This design was run with modified .lib files in place of the original ASAP7 PDK's. Gate delays, capacitances and power were changed (see the excerpt below), so these are not the results of the original ASAP7. The PDK's .lef, .gds and wire RC files are unchanged.

<file path="src/rtl/serial_addsub.sv">
// Bit-serial add/subtract sequencer: one operand bit pair per clock, LSB first,
// with carry-out and signed overflow. Optional abort input via SERIAL_ADDSUB_ABORT_EN.
module serial_addsub #(
  parameter int WIDTH = 16,
  parameter int CNT_W = 5
) (
  input  logic             clk,
  input  logic             rst_n,
  input  logic             start,
  input  logic             sub,
  input  logic [WIDTH-1:0] a,
  input  logic [WIDTH-1:0] b,
`ifdef SERIAL_ADDSUB_ABORT_EN
  input  logic             abort,
`endif
  output logic             busy,
  output logic             done,
  output logic [WIDTH-1:0] result,
  output logic             cout,
  output logic             overflow
);

  typedef enum logic [1:0] {
    IDLE = 2'd0,
    RUN  = 2'd1,
    DONE = 2'd2
  } state_t;

  localparam logic [CNT_W-1:0] LAST_BIT = CNT_W'(WIDTH - 1);
  localparam logic [CNT_W-1:0] MSB_CIN  = CNT_W'(WIDTH - 2);

  state_t           state_q, state_d;
  logic [CNT_W-1:0] cnt_q;
  logic [WIDTH-1:0] a_sr, b_sr;
  logic [WIDTH-1:0] result_q;
  logic             carry_q;
  logic             msb_cin_q;
  logic             cout_q;
  logic             overflow_q;
  logic             abort_req;

  // One-bit full-adder cell fed from the operand LSBs and the carry flop.
  logic fa_sum, fa_cout;
  assign fa_sum  = a_sr[0] ^ b_sr[0] ^ carry_q;
  assign fa_cout = (a_sr[0] & b_sr[0]) | (a_sr[0] & carry_q) | (b_sr[0] & carry_q);

  logic last_bit;
  assign last_bit = (cnt_q == LAST_BIT);

`ifdef SERIAL_ADDSUB_ABORT_EN
  // Result as it stood before the accepted start, restored on abort.
  logic [WIDTH-1:0] result_save;
  assign abort_req = abort;
`else
  assign abort_req = 1'b0;
`endif

  // NOTE: sequential state uses non-blocking (<=) so every flop samples pre-edge values.
  always_ff @(posedge clk or negedge rst_n) begin
    if (!rst_n) begin
      state_q <= IDLE;
    end else begin
      state_q <= state_d;
    end
  end

  // NOTE: every variable in always_comb gets a default first, so no latch is inferred.
  always_comb begin
    state_d = state_q;
    unique case (state_q)
      IDLE:    if (start) state_d = RUN;
      RUN: begin
        if (abort_req)     state_d = IDLE;
        else if (last_bit) state_d = DONE;
      end
      DONE:    state_d = IDLE;
      default: state_d = IDLE;
    endcase
  end

  // Datapath: operand capture, serial add, result assembly, flag capture.
  always_ff @(posedge clk or negedge rst_n) begin
    if (!rst_n) begin
      cnt_q       <= '0;
      a_sr        <= '0;
      b_sr        <= '0;
      carry_q     <= 1'b0;
      msb_cin_q   <= 1'b0;
      result_q    <= '0;
      cout_q      <= 1'b0;
      overflow_q  <= 1'b0;
`ifdef SERIAL_ADDSUB_ABORT_EN
      result_save <= '0;
`endif
    end else begin
      unique case (state_q)
        IDLE: begin
          if (start) begin
            a_sr    <= a;
            b_sr    <= sub ? ~b : b;
            carry_q <= sub;
            cnt_q   <= '0;
`ifdef SERIAL_ADDSUB_ABORT_EN
            result_save <= result_q;
`endif
          end
        end
        RUN: begin
          if (abort_req) begin
            cnt_q   <= '0;
            carry_q <= 1'b0;
`ifdef SERIAL_ADDSUB_ABORT_EN
            result_q <= result_save;
`endif
          end else begin
            result_q <= {fa_sum, result_q[WIDTH-1:1]};
            a_sr     <= a_sr >> 1;
            b_sr     <= b_sr >> 1;
            carry_q  <= fa_cout;
            cnt_q    <= cnt_q + 1'b1;
            if (cnt_q == MSB_CIN) msb_cin_q <= fa_cout;
            if (last_bit) begin
              cout_q     <= fa_cout;
              overflow_q <= msb_cin_q ^ fa_cout;
            end
          end
        end
        default: ;
      endcase
    end
  end

  assign busy     = (state_q == RUN);
  assign done     = (state_q == DONE);
  assign result   = result_q;
  assign cout     = cout_q;
  assign overflow = overflow_q;

endmodule
</file>
<file path="config.mk">
export PLATFORM = asap7
export DESIGN_NAME = serial_addsub
export DESIGN_NICKNAME = d
export VERILOG_FILES = /design/src/rtl/serial_addsub.sv
export SDC_FILE = /design/constraint.sdc
export NUM_CORES = 1
export LEC_CHECK = 0
export BC_NLDM_LIB_FILES = /design/modified/asap7sc7p5t_AO_RVT_FF_nldm_211120.lib /design/modified/asap7sc7p5t_INVBUF_RVT_FF_nldm_220122.lib /design/modified/asap7sc7p5t_OA_RVT_FF_nldm_211120.lib /design/modified/asap7sc7p5t_SIMPLE_RVT_FF_nldm_211120.lib /design/modified/asap7sc7p5t_SEQ_RVT_FF_nldm_220123.lib
export BUFFER_PORTS_ARGS = -buffer_cell BUFx2_ASAP7_75t_R
export CORE_MARGIN = 1.2
export CORE_UTILIZATION = 50
export CORNER = BC
export DETAILED_ROUTE_END_ITERATION = 12
export PLACE_DENSITY_LB_ADDON = 0.2
export SLEW_MARGIN = 20
export SYNTH_ARGS = -nofsm -noshare
export SYNTH_HDL_FRONTEND = slang
export SYNTH_SLANG_ARGS = --single-unit
</file>
<file path="constraint.sdc">
# times in ps, capacitances in fF
create_clock -name clk -period 200 [get_ports clk]
set_input_delay 30 -clock clk [delete_from_list [all_inputs] [get_ports clk]]
set_output_delay 30 -clock clk [all_outputs]
set_load 5 [all_outputs]
</file>
<file path="asap7_excerpts/config.mk">
# From asap7/config.mk (excerpt)
# The design's config.mk overrides what is set with ?=.
export DONT_USE_CELLS          = *x1p*_ASAP7* *xp*_ASAP7*
export DONT_USE_CELLS          += SDF* ICG*
export PLACE_DENSITY ?= 0.60
export MIN_ROUTING_LAYER       ?= M2
export MIN_CLK_ROUTING_LAYER   ?= M4
export MAX_ROUTING_LAYER       ?= M7
</file>
<file path="asap7_excerpts/tech.lef">
# From asap7/lef/asap7_tech_1x_201209.lef (excerpt)
LAYER M1
  TYPE ROUTING ;
  DIRECTION VERTICAL ;
  PITCH 0.036 ;
  WIDTH 0.018 ;
END M1
LAYER M2
  TYPE ROUTING ;
  DIRECTION HORIZONTAL ;
  WIDTH 0.018 ;
  PITCH 0.045 0.036 ;
END M2
LAYER M3
  TYPE ROUTING ;
  DIRECTION VERTICAL ;
  PITCH 0.036 ;
  WIDTH 0.018 ;
END M3
LAYER M4
  TYPE ROUTING ;
  DIRECTION HORIZONTAL ;
  PITCH 0.048 ;
  WIDTH 0.024 ;
END M4
LAYER M5
  TYPE ROUTING ;
  DIRECTION VERTICAL ;
  PITCH 0.048 ;
  WIDTH 0.024 ;
END M5
LAYER M6
  TYPE ROUTING ;
  DIRECTION HORIZONTAL ;
  PITCH 0.064 ;
  WIDTH 0.032 ;
END M6
LAYER M7
  TYPE ROUTING ;
  DIRECTION VERTICAL ;
  PITCH 0.064 ;
  WIDTH 0.032 ;
  TYPE ROUTING ;
  DIRECTION VERTICAL ;
END M7
# From asap7/lef/asap7sc7p5t_28_R_1x_220121a.lef (excerpt)
SITE asap7sc7p5t
  CLASS CORE ;
  SIZE 0.054 BY 0.270 ;
END asap7sc7p5t
</file>
<file path="asap7_excerpts/setRC.tcl">
# From asap7/setRC.tcl (excerpt)
# kohm/um and fF/um, for estimates until the routed wires are extracted.
set_layer_rc -layer M2 -resistance 4.62311E-02 -capacitance 1.84542E-01
set_layer_rc -layer M3 -resistance 3.63251E-02 -capacitance 1.53955E-01
set_layer_rc -layer M4 -resistance 2.03083E-02 -capacitance 1.89434E-01
set_layer_rc -layer M5 -resistance 1.93005E-02 -capacitance 1.71593E-01
set_layer_rc -layer M6 -resistance 1.18619E-02 -capacitance 1.76146E-01
set_layer_rc -layer M7 -resistance 1.25311E-02 -capacitance 1.47030E-01
set_wire_rc -signal -resistance 3.23151E-02 -capacitance 1.73323E-01
set_wire_rc -clock -resistance 5.13971E-02 -capacitance 1.44549E-01
</file>
<file path="asap7_excerpts/modified/cells.lib">
/* Modified .lib (not the original ASAP7 values) */
/* An excerpt, not the whole library; the values are the modified ones that the flow read. Cells:
   for some kinds of gate, the type with the most total area after synthesis (run 1). It also covers
   part of the worst setup path after synthesis (run 1). Some of that path's arcs have their delay
   table, with only the index points near the path's slews and loads. Further tables are examples,
   with their first few index points only. All files have the units and conditions of the first.
   Everything else is left out. */
/* /design/modified/asap7sc7p5t_AO_RVT_FF_nldm_211120.lib (modified) */
library (asap7sc7p5t_AO_RVT_FF_nldm_211120) {
  delay_model : table_lookup;
  capacitive_load_unit (1,ff);
  leakage_power_unit : "1pW";
  time_unit : "1ps";
  voltage_unit : "1V";
  nom_voltage : 0.77;
  lu_table_template (delay_template_7x7_x1) {
    variable_1 : input_net_transition;
    variable_2 : total_output_net_capacitance;
  }
  power_lut_template (power_template_7x7_x1) {
    variable_1 : input_transition_time;
    variable_2 : total_output_net_capacitance;
  }
  cell (AOI21x1_ASAP7_75t_R) {
    area : 0.11664;
    leakage_power () {
      value : 65.442;
    }
    pin (Y) {
      direction : output;
      function : "(!A1 * !B) + (!A2 * !B)";
      timing () {
        related_pin : "A1";
        timing_sense : negative_unate;
        timing_type : combinational;
        cell_rise (delay_template_7x7_x1) {
          index_1 ("5, 10, 20");
          index_2 ("0.36, 0.72");
          values ( \
            "5.72941, 6.7242", \
            "6.63202, 7.73791", \
            "7.86692, 9.1403" \
          );
        }
      }
      internal_power () {
        related_pin : "B";
        when : "(!A1 * !A2)";
        rise_power (power_template_7x7_x1) {
          index_1 ("5, 10");
          index_2 ("0.36, 0.72");
          values ( \
            "0.354032, 0.359244", \
            "0.348074, 0.350966" \
          );
        }
      }
    }
    pin (A1) {
      direction : input;
      capacitance : 1.41336;
      rise_capacitance : 1.39454;
      fall_capacitance : 1.41336;
    }
    pin (A2) {
      direction : input;
      capacitance : 1.24234;
      rise_capacitance : 1.24128;
      fall_capacitance : 1.24234;
    }
    pin (B) {
      direction : input;
      capacitance : 1.41545;
      rise_capacitance : 1.41545;
      fall_capacitance : 1.41261;
    }
  }
}
/* /design/modified/asap7sc7p5t_INVBUF_RVT_FF_nldm_220122.lib (modified) */
library (asap7sc7p5t_INVBUF_RVT_FF_nldm_211120) {
  lu_table_template (delay_template_7x7_x1) {
    variable_1 : input_net_transition;
    variable_2 : total_output_net_capacitance;
  }
  cell (BUFx2_ASAP7_75t_R) {
    area : 0.0729;
    leakage_power () {
      value : 52.1872;
    }
    pin (Y) {
      direction : output;
      function : "A";
    }
    pin (A) {
      direction : input;
      capacitance : 0.577042;
      rise_capacitance : 0.577042;
      fall_capacitance : 0.576706;
    }
  }
  cell (BUFx6f_ASAP7_75t_R) {
    area : 0.1458;
    pin (Y) {
      direction : output;
      function : "A";
      timing () {
        related_pin : "A";
        timing_sense : positive_unate;
        timing_type : combinational;
        cell_rise (delay_template_7x7_x1) {
          index_1 ("20, 40");
          index_2 ("11.52, 23.04");
          values ( \
            "20.5224, 26.1109", \
            "24.2247, 29.8112" \
          );
        }
      }
    }
    pin (A) {
      direction : input;
      capacitance : 1.33316;
      rise_capacitance : 1.33316;
      fall_capacitance : 1.32962;
    }
  }
  cell (INVx1_ASAP7_75t_R) {
    area : 0.04374;
    leakage_power () {
      value : 29.6807;
    }
    pin (Y) {
      direction : output;
      function : "!A";
    }
    pin (A) {
      direction : input;
      capacitance : 0.724739;
      rise_capacitance : 0.724699;
      fall_capacitance : 0.724739;
    }
  }
  cell (INVx3_ASAP7_75t_R) {
    area : 0.0729;
    pin (Y) {
      direction : output;
      function : "!A";
      timing () {
        related_pin : "A";
        timing_sense : negative_unate;
        timing_type : combinational;
        cell_rise (delay_template_7x7_x1) {
          index_1 ("10, 20");
          index_2 ("5.76, 11.52");
          values ( \
            "11.944, 18.1836", \
            "15.6299, 22.2456" \
          );
        }
      }
    }
    pin (A) {
      direction : input;
      capacitance : 2.07702;
      rise_capacitance : 2.07619;
      fall_capacitance : 2.07702;
    }
  }
}
/* /design/modified/asap7sc7p5t_OA_RVT_FF_nldm_211120.lib (modified) */
library (asap7sc7p5t_OA_RVT_FF_nldm_211120) {
  lu_table_template (delay_template_7x7_x1) {
    variable_1 : input_net_transition;
    variable_2 : total_output_net_capacitance;
  }
  cell (OA21x2_ASAP7_75t_R) {
    area : 0.10206;
    leakage_power () {
      value : 49.7251;
    }
    pin (Y) {
      direction : output;
      function : "(A1 * B) + (A2 * B)";
      timing () {
        related_pin : "A2";
        timing_sense : positive_unate;
        timing_type : combinational;
        cell_rise (delay_template_7x7_x1) {
          index_1 ("10, 20");
          index_2 ("1.44, 2.88");
          values ( \
            "20.5748, 23.7232", \
            "23.9553, 27.0955" \
          );
        }
      }
    }
    pin (A1) {
      direction : input;
      capacitance : 0.810048;
      rise_capacitance : 0.799257;
      fall_capacitance : 0.810048;
    }
    pin (A2) {
      direction : input;
      capacitance : 0.849522;
      rise_capacitance : 0.849522;
      fall_capacitance : 0.849432;
    }
    pin (B) {
      direction : input;
      capacitance : 0.833581;
      rise_capacitance : 0.833581;
      fall_capacitance : 0.82432;
    }
  }
}
/* /design/modified/asap7sc7p5t_SIMPLE_RVT_FF_nldm_211120.lib (modified) */
library (asap7sc7p5t_SIMPLE_RVT_FF_nldm_250407) {
  lu_table_template (delay_template_7x7) {
    variable_1 : input_net_transition;
    variable_2 : total_output_net_capacitance;
  }
  power_lut_template (power_template_7x7) {
    variable_1 : input_transition_time;
    variable_2 : total_output_net_capacitance;
  }
  cell (AND2x2_ASAP7_75t_R) {
    area : 0.08748;
    cell_leakage_power : 65.8004;
    leakage_power () {
      value : 65.8004;
    }
    pin (Y) {
      direction : output;
      function : "(A * B)";
      timing () {
        related_pin : "A";
        timing_sense : positive_unate;
        timing_type : combinational;
        cell_rise (delay_template_7x7) {
          index_1 ("5, 10");
          index_2 ("1.44, 2.88");
          values ( \
            "12.021, 14.0794", \
            "12.8234, 14.8798" \
          );
        }
      }
    }
    pin (A) {
      direction : input;
      capacitance : 0.72953;
      rise_capacitance : 0.72953;
      fall_capacitance : 0.714964;
    }
    pin (B) {
      direction : input;
      capacitance : 0.744344;
      rise_capacitance : 0.743219;
      fall_capacitance : 0.744344;
    }
  }
  cell (FAx1_ASAP7_75t_R) {
    area : 0.20412;
    cell_leakage_power : 123.615;
    leakage_power () {
      value : 123.615;
    }
    pin (CON) {
      direction : output;
      function : "(!A * !B) + (!A * !CI) + (!B * !CI)";
      timing () {
        related_pin : "A";
        timing_sense : negative_unate;
        timing_type : combinational;
        cell_rise (delay_template_7x7) {
          index_1 ("5, 10, 20");
          index_2 ("0.72, 1.44, 2.88");
          values ( \
            "10.675, 13.5478, 19.2301", \
            "11.7043, 14.5867, 20.2858", \
            "13.5871, 16.4694, 22.1829" \
          );
        }
      }
    }
    pin (SN) {
      direction : output;
      function : "(A * B * !CI) + (A * !B * CI) + (!A * B * CI) + (!A * !B * !CI)";
    }
    pin (A) {
      direction : input;
      capacitance : 2.20674;
      rise_capacitance : 2.20674;
      fall_capacitance : 2.20471;
    }
    pin (B) {
      direction : input;
      capacitance : 2.42134;
      rise_capacitance : 2.41781;
      fall_capacitance : 2.42134;
    }
    pin (CI) {
      direction : input;
      capacitance : 1.78339;
      rise_capacitance : 1.78096;
      fall_capacitance : 1.78339;
    }
  }
  cell (NAND2x1_ASAP7_75t_R) {
    area : 0.08748;
    cell_leakage_power : 44.5439;
    leakage_power () {
      value : 44.5439;
    }
    pin (Y) {
      direction : output;
      function : "(!A) + (!B)";
    }
    pin (A) {
      direction : input;
      capacitance : 1.48899;
      rise_capacitance : 1.48899;
      fall_capacitance : 1.44253;
    }
    pin (B) {
      direction : input;
      capacitance : 1.49116;
      rise_capacitance : 1.48894;
      fall_capacitance : 1.49116;
    }
  }
  cell (NAND2x2_ASAP7_75t_R) {
    area : 0.1458;
    pin (Y) {
      direction : output;
      function : "(!A) + (!B)";
      timing () {
        related_pin : "A";
        timing_sense : negative_unate;
        timing_type : combinational;
        cell_fall (delay_template_7x7) {
          index_1 ("20, 40");
          index_2 ("2.88, 5.76");
          values ( \
            "12.4459, 16.9259", \
            "14.8354, 20.2178" \
          );
        }
      }
    }
    pin (A) {
      direction : input;
      capacitance : 2.89674;
      rise_capacitance : 2.89674;
      fall_capacitance : 2.80994;
    }
    pin (B) {
      direction : input;
      capacitance : 3.06603;
      rise_capacitance : 3.06077;
      fall_capacitance : 3.06603;
    }
  }
  cell (NOR2x1_ASAP7_75t_R) {
    area : 0.08748;
    cell_leakage_power : 40.3682;
    leakage_power () {
      value : 40.3682;
    }
    pin (Y) {
      direction : output;
      function : "(!A * !B)";
      timing () {
        related_pin : "A";
        timing_sense : negative_unate;
        timing_type : combinational;
        cell_rise (delay_template_7x7) {
          index_1 ("5, 10, 20");
          index_2 ("0.72, 1.44, 2.88");
          values ( \
            "5.07968, 6.49394, 9.26006", \
            "5.9921, 7.4515, 10.2315", \
            "7.16759, 8.9076, 11.9966" \
          );
        }
      }
    }
    pin (A) {
      direction : input;
      capacitance : 1.04586;
      rise_capacitance : 1.01064;
      fall_capacitance : 1.04586;
    }
    pin (B) {
      direction : input;
      capacitance : 1.06002;
      rise_capacitance : 1.06002;
      fall_capacitance : 1.05814;
    }
  }
  cell (OR3x1_ASAP7_75t_R) {
    area : 0.08748;
    cell_leakage_power : 38.5876;
    leakage_power () {
      value : 38.5876;
    }
    pin (Y) {
      direction : output;
      function : "(A) + (B) + (C)";
      timing () {
        related_pin : "A";
        timing_sense : positive_unate;
        timing_type : combinational;
        cell_rise (delay_template_7x7) {
          index_1 ("5, 10");
          index_2 ("0.72, 1.44, 2.88");
          values ( \
            "8.4877, 10.2562, 13.5709", \
            "9.68337, 11.4541, 14.7752" \
          );
        }
      }
    }
    pin (A) {
      direction : input;
      capacitance : 0.784434;
      rise_capacitance : 0.784434;
      fall_capacitance : 0.78296;
    }
    pin (B) {
      direction : input;
      capacitance : 0.735824;
      rise_capacitance : 0.721752;
      fall_capacitance : 0.735824;
    }
    pin (C) {
      direction : input;
      capacitance : 0.775522;
      rise_capacitance : 0.759796;
      fall_capacitance : 0.775522;
    }
  }
  cell (TIEHIx1_ASAP7_75t_R) {
    area : 0.04374;
    cell_leakage_power : 0.441071;
    leakage_power () {
      value : 0.441071;
    }
    pin (H) {
      direction : output;
      function : "1";
    }
  }
  cell (XNOR2x2_ASAP7_75t_R) {
    area : 0.16038;
    cell_leakage_power : 78.7262;
    leakage_power () {
      value : 78.7262;
    }
    pin (Y) {
      direction : output;
      function : "(A * B) + (!A * !B)";
      timing () {
        related_pin : "A";
        timing_sense : non_unate;
        timing_type : combinational;
        cell_rise (delay_template_7x7) {
          index_1 ("5, 10");
          index_2 ("1.44, 2.88");
          values ( \
            "17.4177, 19.3223", \
            "18.3882, 20.2973" \
          );
        }
      }
      internal_power () {
        related_pin : "B";
        rise_power (power_template_7x7) {
          index_1 ("5, 10, 20");
          index_2 ("1.44, 2.88, 5.76");
          values ( \
            "0.960945, 0.97611, 0.98898", \
            "0.951765, 0.966023, 0.97968", \
            "0.9462, 0.960743, 0.974527" \
          );
        }
      }
    }
    pin (A) {
      direction : input;
      capacitance : 1.55843;
      rise_capacitance : 1.5492;
      fall_capacitance : 1.55843;
    }
    pin (B) {
      direction : input;
      capacitance : 1.46065;
      rise_capacitance : 1.46065;
      fall_capacitance : 1.32223;
    }
  }
}
/* /design/modified/asap7sc7p5t_SEQ_RVT_FF_nldm_220123.lib (modified) */
library (asap7sc7p5t_SEQ_RVT_FF_nldm_220123) {
  lu_table_template (delay_template_7x7) {
    variable_1 : input_net_transition;
    variable_2 : total_output_net_capacitance;
  }
  power_lut_template (passive_power_template_7x1) {
    variable_1 : input_transition_time;
  }
  cell (DFFASRHQNx1_ASAP7_75t_R) {
    area : 0.37908;
    leakage_power () {
      value : 87.7087;
    }
    pin (QN) {
      direction : output;
      function : "IQN";
      timing () {
        related_pin : "CLK";
        timing_sense : non_unate;
        timing_type : rising_edge;
        cell_fall (delay_template_7x7) {
          index_1 ("5, 10, 20");
          index_2 ("2.88, 5.76");
          values ( \
            "61.7187, 74.4347", \
            "63.7487, 76.4609", \
            "67.4508, 80.1636" \
          );
        }
      }
    }
    pin (CLK) {
      direction : input;
      capacitance : 0.593719;
      rise_capacitance : 0.593719;
      fall_capacitance : 0.59349;
      internal_power () {
        when : "(!D * !RESETN * !SETN * !QN)";
        rise_power (passive_power_template_7x1) {
          index_1 ("5, 10, 20");
          values ( \
            "0.38133, 0.375812, 0.370468" \
          );
        }
      }
    }
    pin (D) {
      direction : input;
      capacitance : 0.735646;
      rise_capacitance : 0.735646;
      fall_capacitance : 0.732203;
    }
    pin (RESETN) {
      direction : input;
      capacitance : 0.947433;
      rise_capacitance : 0.947433;
      fall_capacitance : 0.944358;
    }
    pin (SETN) {
      direction : input;
      capacitance : 1.37406;
      rise_capacitance : 1.37129;
      fall_capacitance : 1.37406;
    }
    ff (IQN,IQNN) {
      clear : "!SETN";
      clocked_on : "CLK";
      next_state : "!D";
      preset : "!RESETN";
    }
  }
}
</file>
Results with the modified .lib:
## Cells and area after synthesis (run 1), for the excerpt's cell types

Instances and area:

| cell type | number | area (µm²) |
|---|---|---|
| DFFASRHQNx1 | 59 | 22.366 |
| XNOR2x2 | 16 | 2.566 |
| AOI21x1 | 20 | 2.333 |
| INVx1 | 44 | 1.925 |
| OA21x2 | 18 | 1.837 |
| OR3x1 | 18 | 1.575 |
| NOR2x1 | 17 | 1.487 |
| BUFx2 | 12 | 0.875 |
| BUFx6f | 5 | 0.729 |
| FAx1 | 1 | 0.204 |
| AND2x2 | 2 | 0.175 |
| NAND2x1 | 2 | 0.175 |
| NAND2x2 | 1 | 0.146 |
| INVx3 | 1 | 0.073 |
| TIEHIx1 | 1 | 0.044 |
| other types (20) | 73 | 9.229 |
| all cells | 290 | 45.737 |

## Worst setup path after synthesis (run 1), arc by arc

No wires, ideal clock.

- Kind: register -> register
- Clock arrival at the launching flip-flop: 0.0 ps

Arc by arc:

| cell type | pins | edge in and out | input slew (ps) | fanout | output load (fF) | cell delay (ps) |
|---|---|---|---|---|---|---|
| DFFASRHQNx1 | CLK->QN | rise->fall | 0.0 | 4 | 4.98 | 69.0 |
| INVx4 | A->Y | fall->rise | 48.5 | 9 | 8.08 | 22.6 |
| NAND2x2 | A->Y | rise->fall | 28.0 | 2 | 3.69 | 14.8 |
| INVx3 | A->Y | fall->rise | 18.4 | 6 | 6.36 | 15.7 |
| BUFx6f | A->Y | rise->rise | 20.2 | 10 | 12.65 | 21.1 |
| OA21x2 | A2->Y | rise->rise | 16.8 | 1 | 0.74 | 21.3 |

- Data arrival time: 164.5 ps
- Data required time: 180.3 ps
- Slack: 15.8 ps

Results with the modified .lib:
==> metrics.txt, run 1 <==
status=complete, but fails checks; failing checks=setup timing; Slew Viols, Final=0; ys flop type=DFFASRHQNx1; CTS Buf Count=9; # diodes=0; Final ANT Viol Nets=0; Starting Density=52.4%; latest clock arrival within the worst-skew pair=47 ps; area leader, netlist=DFFASRHQNx1; Clock Sinks=between 50 and 60; top cells by area, synth=DFFASRHQNx1 (49%), XNOR2x2 (5.6%), AOI21x1 (5.1%); peak supply drop=12.0 mV; die area=143 um^2; Initial DRC Count=~140; Final Skew=4.31 ps; clock buffer depth=2; Avg WL per Cell=1.81 um; Seq. cell area=about 22 um^2; M4 routed WL=between 100 and 150 um; placed cell areas=53.5 um^2; worst-margin pin slew=93.9 ps; DRT M2 WL=300 um; GR Overflow Total=0; Reg clk slew, reported paths=27 ps; synthesis-stage register bit count=just under 60; largest net degree at the start of global routing=27; Synth top cells by count=DFFASRHQNx1 (59), INVx1 (44), AOI21x1 (20); Yosys warnings=1; Layout area overhead=26.8%; core area=87.2 um^2; final non-filler cell area=58.0 um^2; Synth top area share=~50%; clk root buf=BUFx2; TritonRoute pass-1 iters=4; GRT Overall Usage=under 10%; vias in the first global route=3196; min-delay worst type=primary input to flop; global-route wire length before repair=1430 um; RSZ-0062 raised after global routing=true; Critical Path RT=170 ps; I/O pin count=56; post-synth cell types=35; fmax=4.87 GHz; final hold viol count=0; layout cell share with drive strength beyond 1=a little under two fifths; Pleak=17.1 nW; area of the multi-input gates=~19 um^2; post-synthesis async set-or-reset flop share=100%; crit start category=flop; sequential share of the synthesized area=roughly 50%; max_slew headroom=70.7%; CTS tree=built; Row Count=34; GPL Wtd Cong=0.561; min Tclk post-route=roughly 210 ps; fin crit share=103%; Die H=~12 um; most numerous cell in the Yosys netlist=DFFASRHQNx1; total power=2.40 mW; DR DRC count=0; H-tree depth=3; vias per cell=6.58; Setup WS post-layout=-5.22 ps; Chip Width=12.0 um; Post-DP HPWL=614 um; worst-path fanout max=3; FILL cells=~490; Finished Core Util=about 66%; Final setup viols=1; Syn Area/Cell=0.158 um^2; WL M3=454 um; critical path class=flop to output port; PD cells=between 40000 and 50000 mW/mm^2; DR vias=3348; Layout Nets=473; Cells after Synth=290; post-synthesis cell area=~46 um^2; WL final=919 um; CP endpoint kind=output port; Max Cap Viol=0; Port Buffers=55; CP arrival=175 ps
cell families after synthesis:
group           Yosys count  share of synthesized area, %
flops                    59                          48.9
compound gates           94                          24.7
buf+inv                  68                          9.66
xor+xnor                 18                          6.31
fa+ha+maj                 1                         0.446
simple gates             49                          9.88
other cells               1                        0.0956
final timing paths:
path	start	endpoint	slack, ps	cells past startpoint
max in group asynchronous	rst_n	a_sr[11]	153	4
worst max register to register	state_q[0]	a_sr[4]	5	7
worst min register to register	b_sr[1]	b_sr[1]	51	1
min in group asynchronous	rst_n	b_sr[2]	10	4
worst max-delay path	state_q[1]	busy	-5	4
worst min-delay path	a[0]	a_sr[0]	2	3
metal layers:
metal	GRT usage [%]	vias to the layer above	share of wire [%]
M7	0	-	0
M6	0	0	0
M5	2.98	0	5.8
M4	2.83	43	12
M3	16.5	216	49
M2	16.9	1850	33
M1	-	1239	-
layout by cell type, fill, tap and decap left out, drive strengths merged, types with 2 or more instances in the layout:
cell | Yosys | routed
BUF | 21 | 109
INV | 47 | 51
AOI21 | 20 | 20
XOR2 | 2 | 2
OR3 | 18 | 18
NOR2 | 18 | 18
OAI21 | 2 | 2
NAND2 | 3 | 3
AO221 | 15 | 15
DFFASRHQN | 59 | 59
AO22 | 16 | 16
TIEHI | 1 | 59
AO32 | 18 | 18
AND2 | 3 | 3
AO21 | 4 | 4
AND3 | 3 | 4
XNOR2 | 16 | 16
OR2 | 2 | 2
OA21 | 18 | 18
repair_timing:
item / in CTS / in global routing
pin swaps: 1 / 3
hold buffers: 13 / 5
setup buffers: 9 / 1
gates cloned: 2 / 1
endpoints found under the setup margin: 2 / 7
gates resized for setup: 15 / 4
endpoints found under the hold margin: 30 / 5
worst max-delay path, stage by stage, from the launching register on:
cell and delay (ps):
DFFASRHQNx1 64, BUFx6f 23, NAND2x2 16, INVx4 9, BUFx6f 15
report_power, final:
group | switching [mW] | internal [mW] | total [mW] | leakage [nW]
logic | 0.633 | 0.531 | 1.16 | 13.2
registers | 0.137 | 0.802 | 0.939 | 3.15
clock network | 0.194 | 0.107 | 0.301 | 0.721
layout make-up:
cell class                      instances  share of cell area, %
Tie cell                               59                   4.45
Sequential cell                        59                   38.6
Tap cell                               68                   3.42
Clock inverter                          4                  0.528
Timing Repair Buffer                   97                   14.0
Multi-Input combinational cell        163                   33.1
Inverter                               47                   3.90
Clock buffer                           12                   2.06
state kept, by name, indices dropped and copies added, names as in the netlist:
signal,flops
a_sr,16
b_sr,16
result,16
cnt_q,5
state_q,2
carry_q,1
cout,1
msb_cin_q,1
overflow,1
stage by stage:
stage               TNS (ps)  cells  hold slack [ps]  setup WS [ps]
detailed placement         0    463             36.6           7.08
global placement           0    463             37.9           9.55
CTS                    -7.15    503            0.493          -7.15
global route           -15.1    509           0.0451          -12.0
floorplan                  0    348             7.69           15.8
finish                 -5.22    509             2.29          -5.22
Power figures use the tool's default switching activity.
==> run 2, diff against run 1 <==
ABC_AREA = 1   (was unset)
Results with the modified .lib:
==> run 2 against run 1 <==
Compared with the run above:
- clock-buffer cell count up 1
- critical endpoint is now done
- design area grew 5.2%
- flip-flop and latch count is the same
- die area increased by 2.1%
- total power up 2.1%
- the run still ends with setup timing unresolved
- critical path depth did not move
==> metrics.txt, run 2 <==
RSZ-0062 raised after global routing=true; M4 routed WL=roughly 65 um; TritonRoute pass-1 iters=4; Clock Sinks=59; Final Non-Filler Cells=542; CTS tree=built; die area=146 um^2; latest clock arrival within the worst-skew pair=48 ps; peak supply drop=10.7 mV; final hold viol count=0; Critical Path RT=170 ps; GRT Overall Usage=7.49%; ys flop type=DFFASRHQNx1; H-tree depth=3; Layout area overhead=30.0%; Chip Width=12.1 um; post-synthesis async set-or-reset flop share=100%; Final setup viols=1; most common cell after layout, fill and taps aside=BUFx2; Final ANT Viol Nets=0; DRT M2 WL=roughly 330 um; Starting Density=between 50% and 60%; Reg clk slew, reported paths=28 ps; Synth top area share=47.7%; fin crit share=101%; min Tclk post-route=202 ps; Avg WL per Cell=1.62 um; Synth top cells by count=DFFASRHQNx1 (59), INVx1 (54), AND3x1 (39), AND2x2 (33), NOR2x1 (32); most numerous cell in the Yosys netlist=DFFASRHQNx1; worst hold margin=roughly 2.1 ps; vias per cell=5.99; Layout Nets=between 500 and 600; # diodes=0; failing checks=setup timing; clk root buf=BUFx2; Die H=12.1 um; Top Metal Used=M5; GR Overflow Total=0; dpl cells=493; status=complete, but fails checks; CP endpoint kind=output port; Comb power frac=44.4%; sequential share of the synthesized area=47.7%; Row Count=35; vias in the first global route=~3200; largest net degree at the start of global routing=25; min-delay worst type=primary input to flop; I/O pin count=56; clock buffer depth=2; area leader, netlist=DFFASRHQNx1; crit start category=flop; Syn Area/Cell=0.149 um^2; critical path class=flop to output port; Setup WS post-layout=-1.64 ps; Max Cap Viol=0; top cells by area, synth=DFFASRHQNx1 (48%), AOI211x1 (12%), AND3x1 (7.3%); DR vias=3244; Post-DP HPWL=585 um; most frequent cells in the layout=BUFx2 (82), DFFASRHQNx1 (59), TIEHIx1 (59); WL final=878 um; CTS Buf Count=9; Finished Core Util=67.2%; CP arrival=172 ps; layout cell share with drive strength beyond 1=36.0%; synthesis-stage register bit count=59; Switching Fraction=between 40% and 50%; Port Buffers=55; final non-filler cell area=61.0 um^2; post-synth cell types=20; DR DRC count=0; fmax=4.96 GHz; WL M3=447 um; post-synthesis cell area=between 40 and 50 um^2; Seq pwr share=40.6%; Final Skew=~4.4 ps; sw power=996 uW; Yosys warnings=1; max_slew headroom=70.0%; Pleak=19.7 nW; Clock Power Share=approximately 15%; global-route wire length before repair=roughly 1400 um; core area=90.8 um^2; placed cell areas=55.5 um^2; internal power=approximately 1.5 mW; Cells after Synth=316; GPL Wtd Cong=slightly above 0.5; Initial DRC Count=43; PD cells=40200 mW/mm^2; Slew Viols, Final=0; worst-margin pin slew=95.9 ps; worst-path fanout max=11; total power=around 2.5 mW
==> run 2: cell count changes after synthesis, sizes merged, moves of 8 or more <==
cell	previous run	this run
AND3	3	39
AO32	18	0
OA21	18	0
AOI21	20	7
OR3	18	0
AOI211	0	31
AND2	3	33
AO22	16	0
NOR2	18	32
AO21	4	16
INV	47	55
AO221	15	0
==> run 2: timing repair <==
item                                   CTS  global route
cloned                                   4             1
endpoints found under the hold margin   35             1
setup buffers                            9             1
pin swaps                                1             0
setup endpoints to repair                2            30
gates resized for setup                 16             3
hold buffers                            19             1
==> run 2: metrics by stage <==
stage	worst slack, ps	TNS, ps
floorplan	7.29	0
global placement	20.9	0
detailed placement	19.9	0
CTS	-4.81	-8.97
global route	-8.80	-9.74
finish	-1.64	-1.64
==> run 2: path summary, 6_finish.rpt <==
path	to	cells after the start	slack, ps	from
worst max-delay path	done	4	-2	state_q[1]
worst min register to register	b_sr[4]	1	57	b_sr[4]
worst max register to register	a_sr[13]	6	6	state_q[1]
worst min-delay path	a_sr[15]	4	2	a[15]
max in group asynchronous	b_sr[6]	4	151	rst_n
min in group asynchronous	a_sr[4]	4	8	rst_n
==> run 2: logic make-up after synthesis <==
group / count (synthesis) / synth area share (%)
AO/OA/AOI/OAI: 57 / 17.1
flip-flops: 59 / 47.7
XOR/XNOR: 17 / 5.81
other: 1 / 0.0932
buffers and inverters: 74 / 8.76
adder cells (fa/ha/maj): 1 / 0.435
AND/OR/NAND/NOR: 107 / 20.1
==> run 2: final cells by class <==
type	count	area, um^2
Tie cell	59	2.58
Timing Repair Buffer	101	9.08
Multi-Input combinational cell	182	20.5
Tap cell	70	2.04
Clock inverter	3	0.277
Inverter	55	2.43
Fill cell	488	29.8
Sequential cell	59	22.4
Clock buffer	13	1.72
==> run 2: critical path: stages, from the launching register on <==
cell and delay (ps):
DFFASRHQNx1 66, BUFx6f 21, BUFx12f 15, NOR2x2 6
BUFx6f 13
==> run 2: power groups by stage <==
| stage | clock (mW) | sequential [mW] | combinational, mW |
|---|---|---|---|
| 2_1_floorplan | 0 | 0.995 | 0.869 |
| 3_3_place_gp | 0 | 1.01 | 1.01 |
| 3_5_place_dp | 0 | 1.01 | 1.02 |
| 4_1_cts | 0.374 | 0.997 | 1.09 |
| 5_1_grt | 0.388 | 1.01 | 1.14 |
| 6_report | 0.369 | 0.996 | 1.09 |
==> run 2: per-layer routing <==
metal | vias to the layer above | track usage, %
M5 | 0 | 3.08
M3 | 156 | 15.0
M2 | 1791 | 16.5
M4 | 50 | 2.12
M6 | 0 | 0
M7 | - | 0
M1 | 1247 | -
==> run 3, diff against run 2 <==
CORE_ASPECT_RATIO = 0.75   (was unset)
Results with the modified .lib:
==> run 3 against run 2 <==
Compared with the run above:
- critical endpoint is now cnt_q[3]
- routed wire length decreased by 3.5%
- non-clock buffer count is the same
- the run now ends clean
- critical path type is now flop to flop
- register-to-register slack worse by 4 ps
- via count down 1.2%
- die area up 0.33%
- hold slack got worse by 1.6 ps
- clock skew down 1.1 ps
- largest cell class unchanged
- global-route usage increased by 0.068 points
- utilization about the same
- first-iteration DRC count increased by 14%
==> metrics.txt, run 3 (synthesized netlist as in run 2, its figures left out) <==
WL final=between 800 and 900 um; DR vias=3206; most common cell after layout, fill and taps aside=BUFx2; fmax=5.07 GHz; Setup WS post-layout=2.72 ps; CTS tree=built; DR DRC count=0; worst-path fanout max=7; Pleak=19.5 nW; status=completed; Row Count=30; worst hold margin=0.480 ps; clk root buf=BUFx4; GR Overflow Total=0; area of the multi-input gates=20.5 um^2; Initial DRC Count=49; PD cells=40900 mW/mm^2; worst-path cell chain=INVx3, BUFx3, BUFx3, OAI21x1, BUFx6f, NOR2x1, NOR2x1, NOR2x1, INVx1; worst-margin pin slew=96.4 ps; Worst path max stage delay=roughly 67 ps; peak supply drop=15.0 mV; max_slew headroom=69.9%; Port Buffers=55; Final Non-Filler Cells=approximately 530; clock buffer depth=2; CTS Buf Count=9; # diodes=0; global-route wire length before repair=between 1000 and 1500 um; Seq. cell area=22.4 um^2; Layout area overhead=29.1%; crit start category=flop; min-delay worst type=primary input to asynchronous set/reset pin; Clock Sinks=59; vias in the first global route=2993; layout cell share with drive strength beyond 1=36.2%; final non-filler cell area=60.6 um^2; total power=about 2.5 mW; Starting Density=52.1%; largest net degree at the start of global routing=22; core area=90.1 um^2; dpl cells=483; Final setup viols=0; CP arrival=229 ps; cell mode on critical path=NOR2x1; Post-DP HPWL=567 um; CP top delay family=buffers and inverters; Final ANT Viol Nets=0; FILL cells=a little under 500; grt M3 use=14.0%; fin crit share=98.6%; I/O pin count=56; TritonRoute pass-1 iters=2; Avg WL per Cell=1.59 um; placed cell areas=between 50 and 60 um^2; M2 usage=~18%; H-tree depth=3; vias per cell=approximately 6.0; die area=147 um^2; Final Skew=3.30 ps; Slew Viols, Final=0; Placement Setup Slack=10.7 ps; Die H=10.8 um; critical path class=flop to flop; critical path buffer and inverter count=5; M4 usage=2.58%; final hold viol count=0; CP endpoint kind=flop; Chip Width=13.6 um; Layout Nets=roughly 500; Max Cap Viol=0; most frequent cells in the layout=BUFx2 (71), DFFASRHQNx1 (59), TIEHIx1 (59); RSZ-0062 raised after global routing=true; GPL Wtd Cong=about 0.53; Critical Path RT=232 ps; Reg clk slew, reported paths=19 ps; Critical-path top delay cell=DFFASRHQNx1; GRT Overall Usage=7.55%; latest clock arrival within the worst-skew pair=48 ps; busiest grt layer=M2; min Tclk post-route=197 ps
==> run 3: cell count changes in the layout (fill, tap and decap cells not counted), moves of 2 or more <==
cell	previous run	this run
BUFx3	11	19
BUFx2	82	71
BUFx4	5	10
BUFx12f	4	2
==> run 3: tightest hold or removal path, cell delays in order <==
cell and delay (ps):
BUFx2 10, BUFx2 17, BUFx6f 21
==> run 3: repair_timing <==
action / in CTS / in global routing
pin swaps: 1 / 0
endpoints found under the setup margin: 2 / 4
gates cloned: 1 / 0
resized for setup: 9 / 2
endpoints found under the hold margin: 35 / 0
setup buffers: 10 / 5
hold buffers: 18 / 0
==> run 3: cell type report <==
type	count	area share, %
multi-input cells	182	33.9
flip-flops and latches	59	36.9
repair buffers	101	14.2
clock inverters	3	0.457
tie cells	59	4.26
well taps	60	2.89
clock buffers	13	3.30
inverters	55	4.02
==> run 3: metrics by stage <==
step,TNS [ps],util [%]
after floorplan,0,-
after global placement,0,61.2
after detailed placement,0,61.2
after CTS,-6.02,66.7
after global routing,-7.26,67.2
final,0,67.2
==> run 3: routing by layer <==
metal / share of wire [%] / wire, um / vias to the layer above
M1: - / - / 1247
M2: 39 / 334 / 1713
M3: 45 / 385 / 199
M4: 10 / 88 / 47
M5: 4.6 / 39 / 0
M6: 0 / 0 / 0
M7: 0 / 0 / -
==> run 3: final timing paths <==
path | start | to | cells after the start | slack [ps]
min reg2reg | b_sr[6] | b_sr[6] | 1 | 57
min in group clk | a[15] | a_sr[15] | 4 | 2
min | rst_n | a_sr[4] | 3 | 0.5
max reg2reg | state_q[0] | cnt_q[3] | 9 | 3
max in group asynchronous | rst_n | b_sr[4] | 3 | 162
max | state_q[0] | cnt_q[3] | 9 | 3
==> run 3: report_power, final <==
group | internal, mW | total (mW) | switching (mW)
clock | 0.201 | 0.409 | 0.208
sequential | 0.831 | 0.995 | 0.164
combinational | 0.454 | 1.08 | 0.621
